## src/rtl/hash_des_pkg.sv

```systemverilog
// hash_des_pkg: shared types and constants for the streaming DES-style hash.
//   nib_t   - 4-bit nibble
//   SBOX    - PRESENT 4-bit substitution box
//   IV8     - 8-entry initial-value pattern, h0 first; repeated for wider digests
//   state_t - control FSM states
package hash_des_pkg;

  typedef logic [3:0] nib_t;

  localparam nib_t SBOX [16] = '{
    4'hC, 4'h5, 4'h6, 4'hB, 4'h9, 4'h0, 4'hA, 4'hD,
    4'h3, 4'hE, 4'hF, 4'h8, 4'h4, 4'h7, 4'h1, 4'h2
  };

  localparam nib_t IV8 [8] = '{
    4'h4, 4'hB, 4'h7, 4'h1, 4'hD, 4'hF, 4'h0, 4'h3
  };

  typedef enum logic [1:0] {IDLE, ABSORB, ROUND, FINAL} state_t;

  function automatic nib_t sbox(input nib_t x);
    return SBOX[x];
  endfunction

endpackage

```

## src/rtl/hash_des_round.sv

```systemverilog
// hash_des_round: one combinational substitution round.
//   h      - current state, nibble i at h[4i+3:4i]
//   m4     - compressed message nibble
//   j      - round index
//   h_next - S[h[(i+1) mod N_NIB] ^ m4 ^ j] for every nibble i
module hash_des_round
  import hash_des_pkg::*;
#(
  parameter int N_NIB = 8
) (
  input  logic [4*N_NIB-1:0] h,
  input  logic [3:0]         m4,
  input  logic [3:0]         j,
  output logic [4*N_NIB-1:0] h_next
);

  always_comb begin
    h_next = '0;
    for (int unsigned i = 0; i < N_NIB; i++) begin
      h_next[4*i +: 4] = sbox(h[4*((i + 1) % N_NIB) +: 4] ^ m4 ^ j);
    end
  end

endmodule

```

## src/rtl/hash_des_stream.sv

```systemverilog
// hash_des_stream: streaming nibble-substitution hash with length finalisation.
// Optional feature macro: HASH_LEN_CHECK_EN (adds in_last / len_err).
// Ports:
//   clk, rst          - clock, synchronous active-high reset
//   start, msg_len    - begin a message of msg_len bytes (only when !busy)
//   in_valid/in_ready - byte handshake; in_ready is registered
//   in_byte           - message byte
//   busy              - accepted start until digest published
//   digest_valid      - level, digest holds final value
//   digest            - {h[N_NIB-1], ..., h[0]}
//   in_last, len_err  - (HASH_LEN_CHECK_EN) end marker and sticky mismatch flag
module hash_des_stream
  import hash_des_pkg::*;
#(
  parameter int N_NIB  = 8,
  parameter int ROUNDS = 4,
  parameter int LEN_W  = 64
) (
  input  logic               clk,
  input  logic               rst,
  input  logic               start,
  input  logic [LEN_W-1:0]   msg_len,
  input  logic               in_valid,
  output logic               in_ready,
  input  logic [7:0]         in_byte,
  output logic               busy,
  output logic               digest_valid,
  output logic [4*N_NIB-1:0] digest
`ifdef HASH_LEN_CHECK_EN
  ,
  input  logic               in_last,
  output logic               len_err
`endif
);

  localparam int          DW       = 4 * N_NIB;
  localparam int          PADW     = (DW > LEN_W) ? DW : LEN_W;
  localparam int          FULL_NIB = LEN_W / 4;
  localparam logic [3:0]  RND_LAST = 4'(ROUNDS - 1);

  state_t           state, state_n;
  logic [DW-1:0]    h, h_n, h_round, h_fin, h_iv;
  logic [LEN_W-1:0] cnt, cnt_n, cnt_inc, len_q, len_n;
  logic [3:0]       m4, m4_n, rnd, rnd_n;
  logic             pub, pub_n;
  logic             rdy_n, busy_n, dv_n;
  logic [DW-1:0]    dg_n;
  logic [PADW-1:0]  len_pad;
`ifdef HASH_LEN_CHECK_EN
  logic             err_n;
`endif

  hash_des_round #(.N_NIB(N_NIB)) u_round (
    .h      (h),
    .m4     (m4),
    .j      (rnd),
    .h_next (h_round)
  );

  assign cnt_inc = cnt + LEN_W'(1);

  // Finalisation only mixes whole nibbles of len; a trailing partial nibble
  // and positions beyond LEN_W contribute zero.
  always_comb begin
    len_pad = '0;
    len_pad[LEN_W-1:0] = len_q;
    h_fin = '0;
    h_iv  = '0;
    for (int unsigned i = 0; i < N_NIB; i++) begin
      h_iv[4*i +: 4]  = IV8[i % 8];
      h_fin[4*i +: 4] = sbox(h[4*i +: 4] ^
                             ((i < FULL_NIB) ? len_pad[4*i +: 4] : 4'h0));
    end
  end

  // The finalised state is copied to digest one cycle after FINAL, so busy
  // stays high through that publish cycle and start cannot slip in between.
  always_comb begin
    state_n = state;
    h_n     = h;
    cnt_n   = cnt;
    len_n   = len_q;
    m4_n    = m4;
    rnd_n   = rnd;
    pub_n   = pub;
    rdy_n   = 1'b0;
    busy_n  = busy;
    dg_n    = digest;
    dv_n    = digest_valid;
`ifdef HASH_LEN_CHECK_EN
    err_n   = len_err;
`endif
    unique case (state)
      IDLE: begin
        if (pub) begin
          dg_n   = h;
          dv_n   = 1'b1;
          busy_n = 1'b0;
          pub_n  = 1'b0;
        end else if (start && !busy) begin
          h_n    = h_iv;
          cnt_n  = '0;
          len_n  = msg_len;
          dv_n   = 1'b0;
          busy_n = 1'b1;
`ifdef HASH_LEN_CHECK_EN
          err_n  = 1'b0;
`endif
          if (msg_len == '0) begin
            state_n = FINAL;
          end else begin
            state_n = ABSORB;
            rdy_n   = 1'b1;
          end
        end
      end
      ABSORB: begin
        rdy_n = 1'b1;
        if (in_valid) begin
          m4_n    = in_byte[7:4] ^ in_byte[3:0];
          rnd_n   = '0;
          state_n = ROUND;
          rdy_n   = 1'b0;
`ifdef HASH_LEN_CHECK_EN
          if (in_last != (cnt == len_q - LEN_W'(1))) err_n = 1'b1;
`endif
        end
      end
      ROUND: begin
        h_n   = h_round;
        rnd_n = rnd + 4'd1;
        if (rnd == RND_LAST) begin
          cnt_n = cnt_inc;
          if (cnt_inc == len_q) begin
            state_n = FINAL;
          end else begin
            state_n = ABSORB;
            rdy_n   = 1'b1;
          end
        end
      end
      FINAL: begin
        h_n     = h_fin;
        pub_n   = 1'b1;
        state_n = IDLE;
      end
      default: state_n = IDLE;
    endcase
  end

  always_ff @(posedge clk) begin
    if (rst) begin
      state        <= IDLE;
      h            <= '0;
      cnt          <= '0;
      len_q        <= '0;
      m4           <= '0;
      rnd          <= '0;
      pub          <= 1'b0;
      in_ready     <= 1'b0;
      busy         <= 1'b0;
      digest       <= '0;
      digest_valid <= 1'b0;
`ifdef HASH_LEN_CHECK_EN
      len_err      <= 1'b0;
`endif
    end else begin
      state        <= state_n;
      h            <= h_n;
      cnt          <= cnt_n;
      len_q        <= len_n;
      m4           <= m4_n;
      rnd          <= rnd_n;
      pub          <= pub_n;
      in_ready     <= rdy_n;
      busy         <= busy_n;
      digest       <= dg_n;
      digest_valid <= dv_n;
`ifdef HASH_LEN_CHECK_EN
      len_err      <= err_n;
`endif
    end
  end

endmodule

```

## config.mk

```make
export PLATFORM = asap7
export DESIGN_NAME = hash_des_stream
export DESIGN_NICKNAME = d
export VERILOG_FILES = /design/src/rtl/hash_des_pkg.sv /design/src/rtl/hash_des_round.sv /design/src/rtl/hash_des_stream.sv
export SDC_FILE = /design/constraint.sdc
export NUM_CORES = 1
export LEC_CHECK = 0
export BUFFER_PORTS_ARGS = -buffer_cell BUFx2_ASAP7_75t_R
export CAP_MARGIN = 20
export CORE_AREA = 1 1 23.6 32.8
export CORNER = TC
export DETAILED_ROUTE_END_ITERATION = 10
export DIE_AREA = 0 0 24.6 33.8
export GPL_ROUTABILITY_DRIVEN = 0
export PLACE_DENSITY_LB_ADDON = 0.2
export SKIP_LAST_GASP = 1
export SYNTH_ARGS = -nofsm -noshare
export SYNTH_HDL_FRONTEND = slang
export SYNTH_SLANG_ARGS = --single-unit
```

## constraint.sdc

```tcl
# times in ps, capacitances in fF
create_clock -name clk -period 530 [get_ports clk]
set_input_delay 79.5 -clock clk [delete_from_list [all_inputs] [get_ports clk]]
set_output_delay 79.5 -clock clk [all_outputs]
set_load 10 [all_outputs]
```

==> key figures, run 1 <==
Run status
  – Status: finished clean

Pwr
  – Int Pwr: 1.030 mW
  – Leak: about 210 nW
  – Power Total: 1.535 mW
  – Clk pwr share: between 20% and 30%
  – P_sw: about 0.50 mW
  – Combinational Power Share: a little under two fifths
  – Share of power burned in registers: a little over a third
  – VDD IR-drop max: 0.002021 V
  – Cell Pwr Density: 6613 nW/um^2
  – Sw Ratio: 32.88%

Floorplanning
  – Die H: between 30 and 40 microns
  – Initial core utilization: 29.73%
  – Die X: around 25 microns
  – Io pins: around 110
  – Core area: 713.0 sq um
  – Die Area: around 830 sq um
  – Rows: 117

Synth
  – Count of state elements after synthesis: 206
  – Largest family of logic cells by synthesized area: compound AO/OA/AOI/OAI gates
  – Ys Warns: 1
  – Syn_nets: 1776
  – Avg Synthesized Cell Area: ~0.12 sq um
  – Number of distinct library cells after synthesis: 39
  – Synth Instances: 1700
  – Sequential-to-total area share from yosys stat: between 20% and 30%
  – Top_reg_cell synth: DFFHQNx1
  – Complex-gate fraction of the synthesized area: 25.16%
  – Adder-Cell Fraction of Synth Area: 0%
  – Async SR Flop Fraction: 0%
  – Simple-Gate Fraction of Synth Area: 24.76%
  – Cell area after synthesis: 212.0 sq um
  – XOR/XNOR Fraction of Synth Area: 14.91%

Detailed routing
  – Via density: ~7.8
  – Via count: ~16000
  – Drt drc: 0
  – Iteration-0 DRC Markers: 425
  – Per-cell routed wire length: 2.858 microns
  – Antenna viol nets, final: 0
  – Final wirelength: 5859 microns
  – 1st-pass router iterations: 4

Cells and area
  – Area growth, synth to finish: 9.456%
  – # nets final: roughly 1900
  – Final Instance Area: between 200 and 250 sq um
  – Fillcell total: 3366
  – Non-Filler Instances: 2050
  – Most common cell after layout, fill and taps aside: DFFHQNx1
  – Most frequent cells in the layout: DFFHQNx1 (206), OA211x2 (166), INVx1 (154)
  – Diode count: 0
  – Layout cell share with drive strength beyond 1: between 40% and 50%

Clocking
  – TritonCTS Buffers: 15
  – Longest Clk Path Bufs: 3
  – CTS Hold Buffers Added: 0
  – TritonCTS clock tree: done
  – PostCTS Resize Cnt: 0
  – Clock Latency Late Sink: 84 ps
  – CTS Sinks: 206
  – H-tree depth: 1
  – CTS root buf: BUFx8
  – Post-CTS Setup Bufs: 0
  – Clk pin slew, worst setup/hold paths: roughly 17 ps

Global routing
  – Global route overflow: 0
  – First-pass GRT wire length: roughly 8500 microns
  – Number of global-route vias before repair: 14340
  – M3 usage: 19.40%
  – M2 GRT Util: 17.41%
  – GR Util All Layers: roughly 8%
  – Largest net degree at the start of global routing: 78
  – Busiest grt layer: M3
  – M4 usage: about 1.2%

Worst setup path
  – Crit. End Element: register
  – Critical Path RT: approximately 610 ps
  – CP max FO: 9
  – Startpoint types: register
  – Crit path kind: register to register
  – Worst EP arrival: 590 ps

STA
  – TNS Setup: 0 ps
  – Slew HR: 33.83%
  – Final Hold Fails: 0
  – Clock Skew: ~7.3 ps
  – F_max: 1949 MHz
  – Setup violations, final: 0
  – Worst-Margin Slew: ~210 ps
  – Period minus WS final: 513.1 ps
  – RSZ-0062 raised after global routing: no
  – Slew Viols, Final: 0
  – Final period util: 96.81%

Hold path
  – Min-Delay Path Class: input port to register

Placement
  – Placed Area: 226.5 sq um
  – Number of I/O port buffers: 110
  – Dpl hpwl: 4503 microns
  – Inst Count DP: 2025

Flow run
  – Max Cap Violations: 0
## worst paths after layout
check / from / slack [ps] / depth (start not counted) / end
worst max register to register: cnt[17] / 17 / 9 / in_ready
worst max-delay path: cnt[17] / 17 / 9 / in_ready
worst min register to register: cnt[53] / 72 / 2 / cnt[53]
worst min-delay path: msg_len[38] / 26 / 2 / len_pad[38]
## per-stage QoR
step | utilization (%) | setup slack (ps) | hold WS (ps)
floorplan | - | 49.01 | 68.67
global placement | 31.75 | 29.64 | 72.38
detailed placement | 31.77 | 23.56 | 70.56
CTS | 32.54 | 19.94 | 22.16
global route | 32.54 | 7.606 | 22.00
finish | 32.54 | 16.93 | 25.82
## flip-flops by register name (all words and copies together) (netlist names)
| register | flops |
|---|---|
| state | 2 |
| in_ready | 1 |
| cnt | 64 |
| h | 32 |
| pub | 1 |
| rnd | 4 |
| m4 | 4 |
| busy | 1 |
| digest | 32 |
| len_pad | 64 |
| digest_valid | 1 |
## cells in the mapped netlist, types with 10 or more instances
| library cell | count | area share (%) |
|---|---|---|
| AND2x2 | 58 | 2.4 |
| AND3x1 | 41 | 1.7 |
| AND4x1 | 10 | 0.48 |
| AO21x1 | 109 | 4.5 |
| AO221x1 | 20 | 1.4 |
| AO32x1 | 14 | 0.77 |
| AOI21x1 | 40 | 2.2 |
| BUFx2 | 85 | 2.9 |
| DFFHQNx1 | 206 | 28 |
| INVx1 | 155 | 3.2 |
| NAND2x1 | 133 | 5.5 |
| NOR2x1 | 54 | 2.2 |
| NOR3x1 | 13 | 0.98 |
| OA211x2 | 166 | 9.1 |
| OA21x2 | 78 | 3.8 |
| OAI21x1 | 25 | 1.4 |
| OR2x2 | 30 | 1.2 |
| OR3x1 | 117 | 4.8 |
| OR4x1 | 75 | 3.6 |
| OR5x1 | 27 | 1.5 |
| XNOR2x2 | 131 | 9.9 |
| XOR2x2 | 65 | 4.9 |
## worst max-delay path, cell delays in order, from the launching register on
cell	delay (ps)
DFFHQNx1	70
OR4x1	58
OR3x2	54
OR4x1	73
OR4x1	53
XNOR2x2	35
XNOR2x2	35
OR5x1	45
OR4x1	48
AO21x2	31
## power by group through the flow
| stage | clock, mW | sequential [mW] | combinational (mW) |
|---|---|---|---|
| finish | 0.385 | 0.562 | 0.587 |
| global route | 0.406 | 0.565 | 0.610 |
| global placement | 0 | 0.578 | 0.580 |
| CTS | 0.392 | 0.564 | 0.586 |
| detailed placement | 0 | 0.578 | 0.584 |
| floorplan | 0 | 0.562 | 0.522 |
## metal layers
layer	vias up	share of wire [%]	wire length [microns]
M1	6244	-	-
M2	9070	37	2180
M7	-	0	0
M5	0	1.6	96
M3	698	55	3225
M6	0	0	0
M4	62	6.1	356
## cell families after synthesis
group	Yosys count
compound gates	480
xor+xnor	197
buf+inv	254
flops	206
simple gates	563
## layout make-up
cell class	instances	area, sq um	area share, %
multi-input combinational	1240	137.4	59.23
clock buffer	19	4.928	2.124
timing repair buffer	190	15.37	6.622
tap	234	6.823	2.940
inverter	155	6.809	2.934
sequential	206	60.07	25.89
clock inverter	6	0.6124	0.2639
Note: power is estimated with default switching activity, not from simulation.
==> inputs of run 2 (changes only) <==
==> constraint.sdc (replaced) <==
# times in ps, capacitances in fF
create_clock -name clk -period 625 [get_ports clk]
set_input_delay 93.75 -clock clk [delete_from_list [all_inputs] [get_ports clk]]
set_output_delay 93.75 -clock clk [all_outputs]
set_load 10 [all_outputs]
==> run 2 against run 1 <==
Fmax down 8.6%. Worst hold slack better by 16 ps. First-iteration DRC count fell by 3.3%. Largest cell class unchanged. Critical path depth grew 1. Core utilization down 0.44 points. Sequential cell count did not move. Clock skew rose by 0.91 ps. Highest routed layer unchanged. Count of clock-buffer cells in the layout increased by 1. Total power is 12% lower. Clock power decreased by 1%. Combinational power shrank 16%.
==> key figures, run 2 (synthesis results as in run 1) <==
Pwr
  – Clk pwr share: 28.1%
  – Share of power burned in registers: between 30% and 40%
  – Int Pwr: 0.9266 mW
  – Cell Pwr Density: around 6000 nW/um^2
  – P_sw: ~0.43 mW
  – Power Total: 1.355 mW
  – Sw Ratio: a little under a third
  – Leak: 205.9 nW
  – VDD IR-drop max: just under 0.002 V
  – Combinational Power Share: 36.6%

Floorplanning
  – Core area: roughly 710 sq um
  – Rows: 117
  – Die Area: 831.5 sq um
  – Initial core utilization: 29.73%
  – Io pins: around 110
  – Die X: around 25 microns
  – Die H: 33.80 microns

Worst setup path
  – Worst-case reg-to-reg path depth: 10
  – Reg-to-Reg Start: cnt[25]
  – Startpoint types: register
  – Crit path kind: register to register
  – Crit. End Element: register
  – Worst EP arrival: roughly 640 ps
  – Reg2reg setup slack: 64 ps
  – CP max FO: 13
  – Critical Path RT: 705 ps
  – R2r endpoint: in_ready

Cells and area
  – Most frequent cells in the layout: DFFHQNx1 (206), OA211x2 (166), INVx1 (154)
  – # nets final: around 1800
  – Area growth, synth to finish: 7.970%
  – Diode count: 0
  – Fillcell total: 3284
  – Final Instance Area: 228.9 sq um
  – Most common cell after layout, fill and taps aside: DFFHQNx1
  – Layout cell share with drive strength beyond 1: between 30% and 40%

Clocking
  – CTS root buf: BUFx8
  – TritonCTS Buffers: 15
  – PostCTS Resize Cnt: 0
  – CTS Sinks: approximately 210
  – H-tree depth: 1
  – Post-CTS Setup Bufs: 0
  – Clk pin slew, worst setup/hold paths: 17 ps
  – Clock Latency Late Sink: 85 ps
  – CTS Hold Buffers Added: 0
  – Longest Clk Path Bufs: 3
  – TritonCTS clock tree: done

Placement
  – Number of I/O port buffers: 110
  – Dpl hpwl: 4344 microns
  – Placed Area: around 220 sq um

Global routing
  – Global route overflow: 0
  – First-pass GRT wire length: 8456 microns
  – Largest net degree at the start of global routing: roughly 110
  – Number of global-route vias before repair: 14383
  – GR Util All Layers: under 10%

Detailed routing
  – 1st-pass router iterations: 4
  – Highest Signal Layer: M5
  – Per-cell routed wire length: 2.916 microns
  – Routed length on M2: roughly 2200 microns
  – Via count: 16009
  – M4 wire length: 361 microns
  – Antenna viol nets, final: 0
  – Iteration-0 DRC Markers: approximately 400
  – Via density: 8.017
  – Final wirelength: 5824 microns
  – Drt drc: 0
  – M3 wire length: 3105 microns

STA
  – RSZ-0062 raised after global routing: no
  – F_max: 1782 MHz
  – Final period util: 89.79%
  – Setup violations, final: 0
  – Slew Viols, Final: 0
  – Slew HR: 39.25%
  – Period minus WS final: 561.2 ps
  – Worst-Margin Slew: 194.4 ps
  – TNS Setup: 0 ps
  – Clock Skew: 8.240 ps
  – Final Hold Fails: 0

Run status
  – Status: finished clean

Hold path
  – Worst hold start: msg_len[55]
  – Hold path depth: 2
  – Min-Delay Path Class: input port to register
  – Hold EP: len_pad[55]

Flow run
  – Max Cap Violations: 0
run 2: routing by layer:
metal / GRT usage [%] / up-vias
M1: - / 6138
M4: 1.303 / 85
M3: 18.53 / 729
M2: 17.24 / 9057
M5: 1.836 / 0
M7: 0 / -
M6: 0 / 0
run 2: power by group through the flow:
stage               Clock (mW)  Sequential (mW)  Combinational (mW)
floorplan                    0            0.477               0.443
global placement             0            0.492               0.490
detailed placement           0            0.492               0.494
CTS                      0.386            0.480               0.495
global route             0.398            0.481               0.517
finish                   0.380            0.479               0.496
run 2: worst max path at each step:
stage / from / endpoint / slack (ps) / depth (start not counted)
3_5_place_dp: cnt[25] / state[1] / 72 / 10
6_report: cnt[25] / in_ready / 64 / 10
5_1_grt: cnt[25] / in_ready / 56 / 10
2_1_floorplan: cnt[7] / state[1] / 144 / 13
4_1_cts: cnt[25] / in_ready / 71 / 10
3_3_place_gp: cnt[25] / state[1] / 74 / 10
run 2: cell type report:
class                   count  area (sq um)  area share [%]
clock buffers              20         6.328           2.764
well taps                 234         6.823           2.981
repair buffers            137         11.02           4.815
clock inverters             5        0.4082          0.1783
inverters                 155         6.809           2.975
flip-flops and latches    206         60.07           26.24
multi-input cells        1240         137.4           60.04
run 2: worst max-delay path: stages (launching register included):
cell	delay, ps
DFFHQNx1	73
OR5x1	74
OR4x1	45
OR4x1	83
BUFx3	48
OA21x2	29
OA211x2	31
OR5x1	41
OR5x1	47
OR4x1	49
AO21x2	31
run 2: per-stage QoR:
step | setup slack, ps | std cells | utilization (%) | hold slack, ps
floorplan | 144.0 | 1700 | - | 68.67
global placement | 73.74 | 1969 | 31.05 | 75.17
detailed placement | 72.45 | 1970 | 31.07 | 73.56
CTS | 70.54 | 1995 | 32.01 | 36.61
global route | 56.28 | 1997 | 32.10 | 35.40
finish | 63.82 | 1997 | 32.10 | 41.61
==> inputs of run 3 (changes only) <==
--- a/config.mk
+++ b/config.mk
@@ -5,7 +5,7 @@
 export SDC_FILE = /design/constraint.sdc
 export NUM_CORES = 1
 export LEC_CHECK = 0
-export BUFFER_PORTS_ARGS = -buffer_cell BUFx2_ASAP7_75t_R
+export BUFFER_PORTS_ARGS = -buffer_cell BUFx3_ASAP7_75t_R
 export CAP_MARGIN = 20
 export CORE_AREA = 1 1 23.6 32.8
 export CORNER = TC
==> constraint.sdc (replaced) <==
# times in ps, capacitances in fF
create_clock -name clk -period 570 [get_ports clk]
set_input_delay 85.5 -clock clk [delete_from_list [all_inputs] [get_ports clk]]
set_output_delay 85.5 -clock clk [all_outputs]
set_load 10 [all_outputs]
==> run 3 against run 2 <==
Fmax grew 5.1%. Critical path depth shrank 1. Sequential power grew 9.4%. Critical endpoint unchanged. Sequential share of layout area shrank 0.062 points. Routed wire length shrank 0.36%. Worst hold slack lost 9.3 ps. Clock power shrank 11%. Largest power group unchanged.
==> key figures, run 3 (synthesis results as in run 1) <==
Run status
  – Status: finished clean

Worst setup path
  – Reg2reg setup slack: 36 ps
  – Crit-path leading delay family: simple AND/OR/NAND/NOR gates
  – R2r endpoint: in_ready
  – Startpoint types: register
  – Crit. End Element: register
  – Critical path's slowest cell: OR4x1
  – Cell depth of the worst setup path: 9
  – Worst-case reg-to-reg path depth: 9
  – Worst setup path start: cnt[12]
  – CP max stage delay: 79 ps
  – CP Cell Sequence: OR4x1 -> OR3x2 -> OR4x1 -> OR3x1 -> OA211x2 -> OR5x1 -> OR5x1 -> OR4x1 -> AO21x2
  – Worst setup path endpoint: in_ready
  – Worst EP arrival: ~610 ps
  – Bufs and invs on worst path: 0
  – Reg-to-Reg Start: cnt[12]
  – Crit path kind: register to register
  – CP dominant cell by count: OR4x1
  – Critical Path RT: 647 ps
  – CP max FO: 15

Detailed routing
  – Final wirelength: 5803 microns
  – Per-cell routed wire length: 2.894 microns
  – Iteration-0 DRC Markers: 327
  – Drt drc: 0
  – Antenna viol nets, final: 0
  – Via density: 7.939
  – Via count: around 16000
  – 1st-pass router iterations: 4

Flow run
  – Max Cap Violations: 0

STA
  – F_max: between 1500 and 2000 MHz
  – Worst-Margin Slew: 214.9 ps
  – RSZ-0062 raised after global routing: no
  – Final Hold Fails: 0
  – Clock Skew: 8.673 ps
  – Final period util: 93.64%
  – Period minus WS final: 533.8 ps
  – Setup violations, final: 0
  – WHS: 32.28 ps
  – Slew Viols, Final: 0
  – Final WS setup: 36.23 ps
  – Slew HR: 32.85%
  – TNS Setup: 0 ps

Clocking
  – CTS Sinks: a little over 200
  – Longest Clk Path Bufs: 3
  – Post-CTS Setup Bufs: 0
  – Clock Latency Late Sink: 84 ps
  – Clk pin slew, worst setup/hold paths: 16 ps
  – TritonCTS Buffers: 14
  – H-tree depth: 1
  – CTS root buf: BUFx8
  – TritonCTS clock tree: done
  – PostCTS Resize Cnt: 0
  – CTS Hold Buffers Added: 0

Global routing
  – GR Util All Layers: 8.131%
  – Global route overflow: 0
  – Largest net degree at the start of global routing: 70
  – Number of global-route vias before repair: 14216
  – First-pass GRT wire length: 8480 microns

Floorplanning
  – Die H: 33.80 microns
  – Core area: 713.0 sq um
  – Rows: ~120
  – Initial core utilization: between 20 and 30%
  – Io pins: roughly 110
  – Die Area: 831.5 sq um
  – Die X: 24.60 microns

Pwr
  – Leak: 209.8 nW
  – Cell Pwr Density: roughly 6100 nW/um^2
  – VDD IR-drop max: 0.002018 V

Cells and area
  – # nets final: 1842
  – Most frequent cells in the layout: DFFHQNx1 (206), OA211x2 (166), INVx1 (154)
  – Area growth, synth to finish: 8.225%
  – Layout cell share with drive strength beyond 1: between 30% and 40%
  – Most common cell after layout, fill and taps aside: DFFHQNx1
  – Diode count: 0

Placement
  – Number of I/O port buffers: 110
  – Dpl ws: 45.63 ps
  – Dpl hpwl: 4442 microns

Hold path
  – Hold path depth: 2
  – Min-Delay Path Class: input port to register
run 3: cell types whose count changed in the layout (fill, tap and decap cells not counted), sizes merged:
cell and delta:
BUF +12, INV -4
run 3: layout make-up:
type	instances	area, sq um
clock buffer	20	4.957
clock inverter	1	0.07290
fill	3309	483.6
inverter	155	6.809
multi-input combinational	1240	137.4
sequential	206	60.07
tap	234	6.823
timing repair buffer	149	13.27
run 3: metrics by stage:
step | area (sq um) | utilization (%) | total power, mW | cells
2_1_floorplan | 212.0 | - | 1.008 | 1700
3_3_place_gp | 224.3 | 31.45 | 1.080 | 1983
3_5_place_dp | 224.4 | 31.47 | 1.084 | 1984
6_report | 229.4 | 32.18 | 1.411 | 2005
4_1_cts | 229.4 | 32.18 | 1.417 | 2005
5_1_grt | 229.4 | 32.18 | 1.453 | 2005
run 3: per-layer routing:
layer	routed length (microns)	track usage, %	up-vias
M1	-	-	6157
M2	2193	17.50	8981
M3	3174	18.93	689
M4	316	1.155	90
M5	119	1.284	0
M6	0	0	0
M7	0	0	-
run 3: how the worst min path moves through the flow:
stage | startpoint | end | slack (ps)
after floorplan | cnt[53] | cnt[53] | 69
after global placement | cnt[53] | cnt[53] | 74
after detailed placement | cnt[53] | cnt[53] | 73
after CTS | msg_len[45] | len_pad[45] | 28
after global routing | msg_len[34] | len_pad[34] | 26
final | msg_len[26] | len_pad[26] | 32
run 3: power by group:
part	switching, mW	internal, mW
combinational	0.248	0.298
sequential	0.0474	0.477
clock	0.159	0.180
total	0.455	0.955
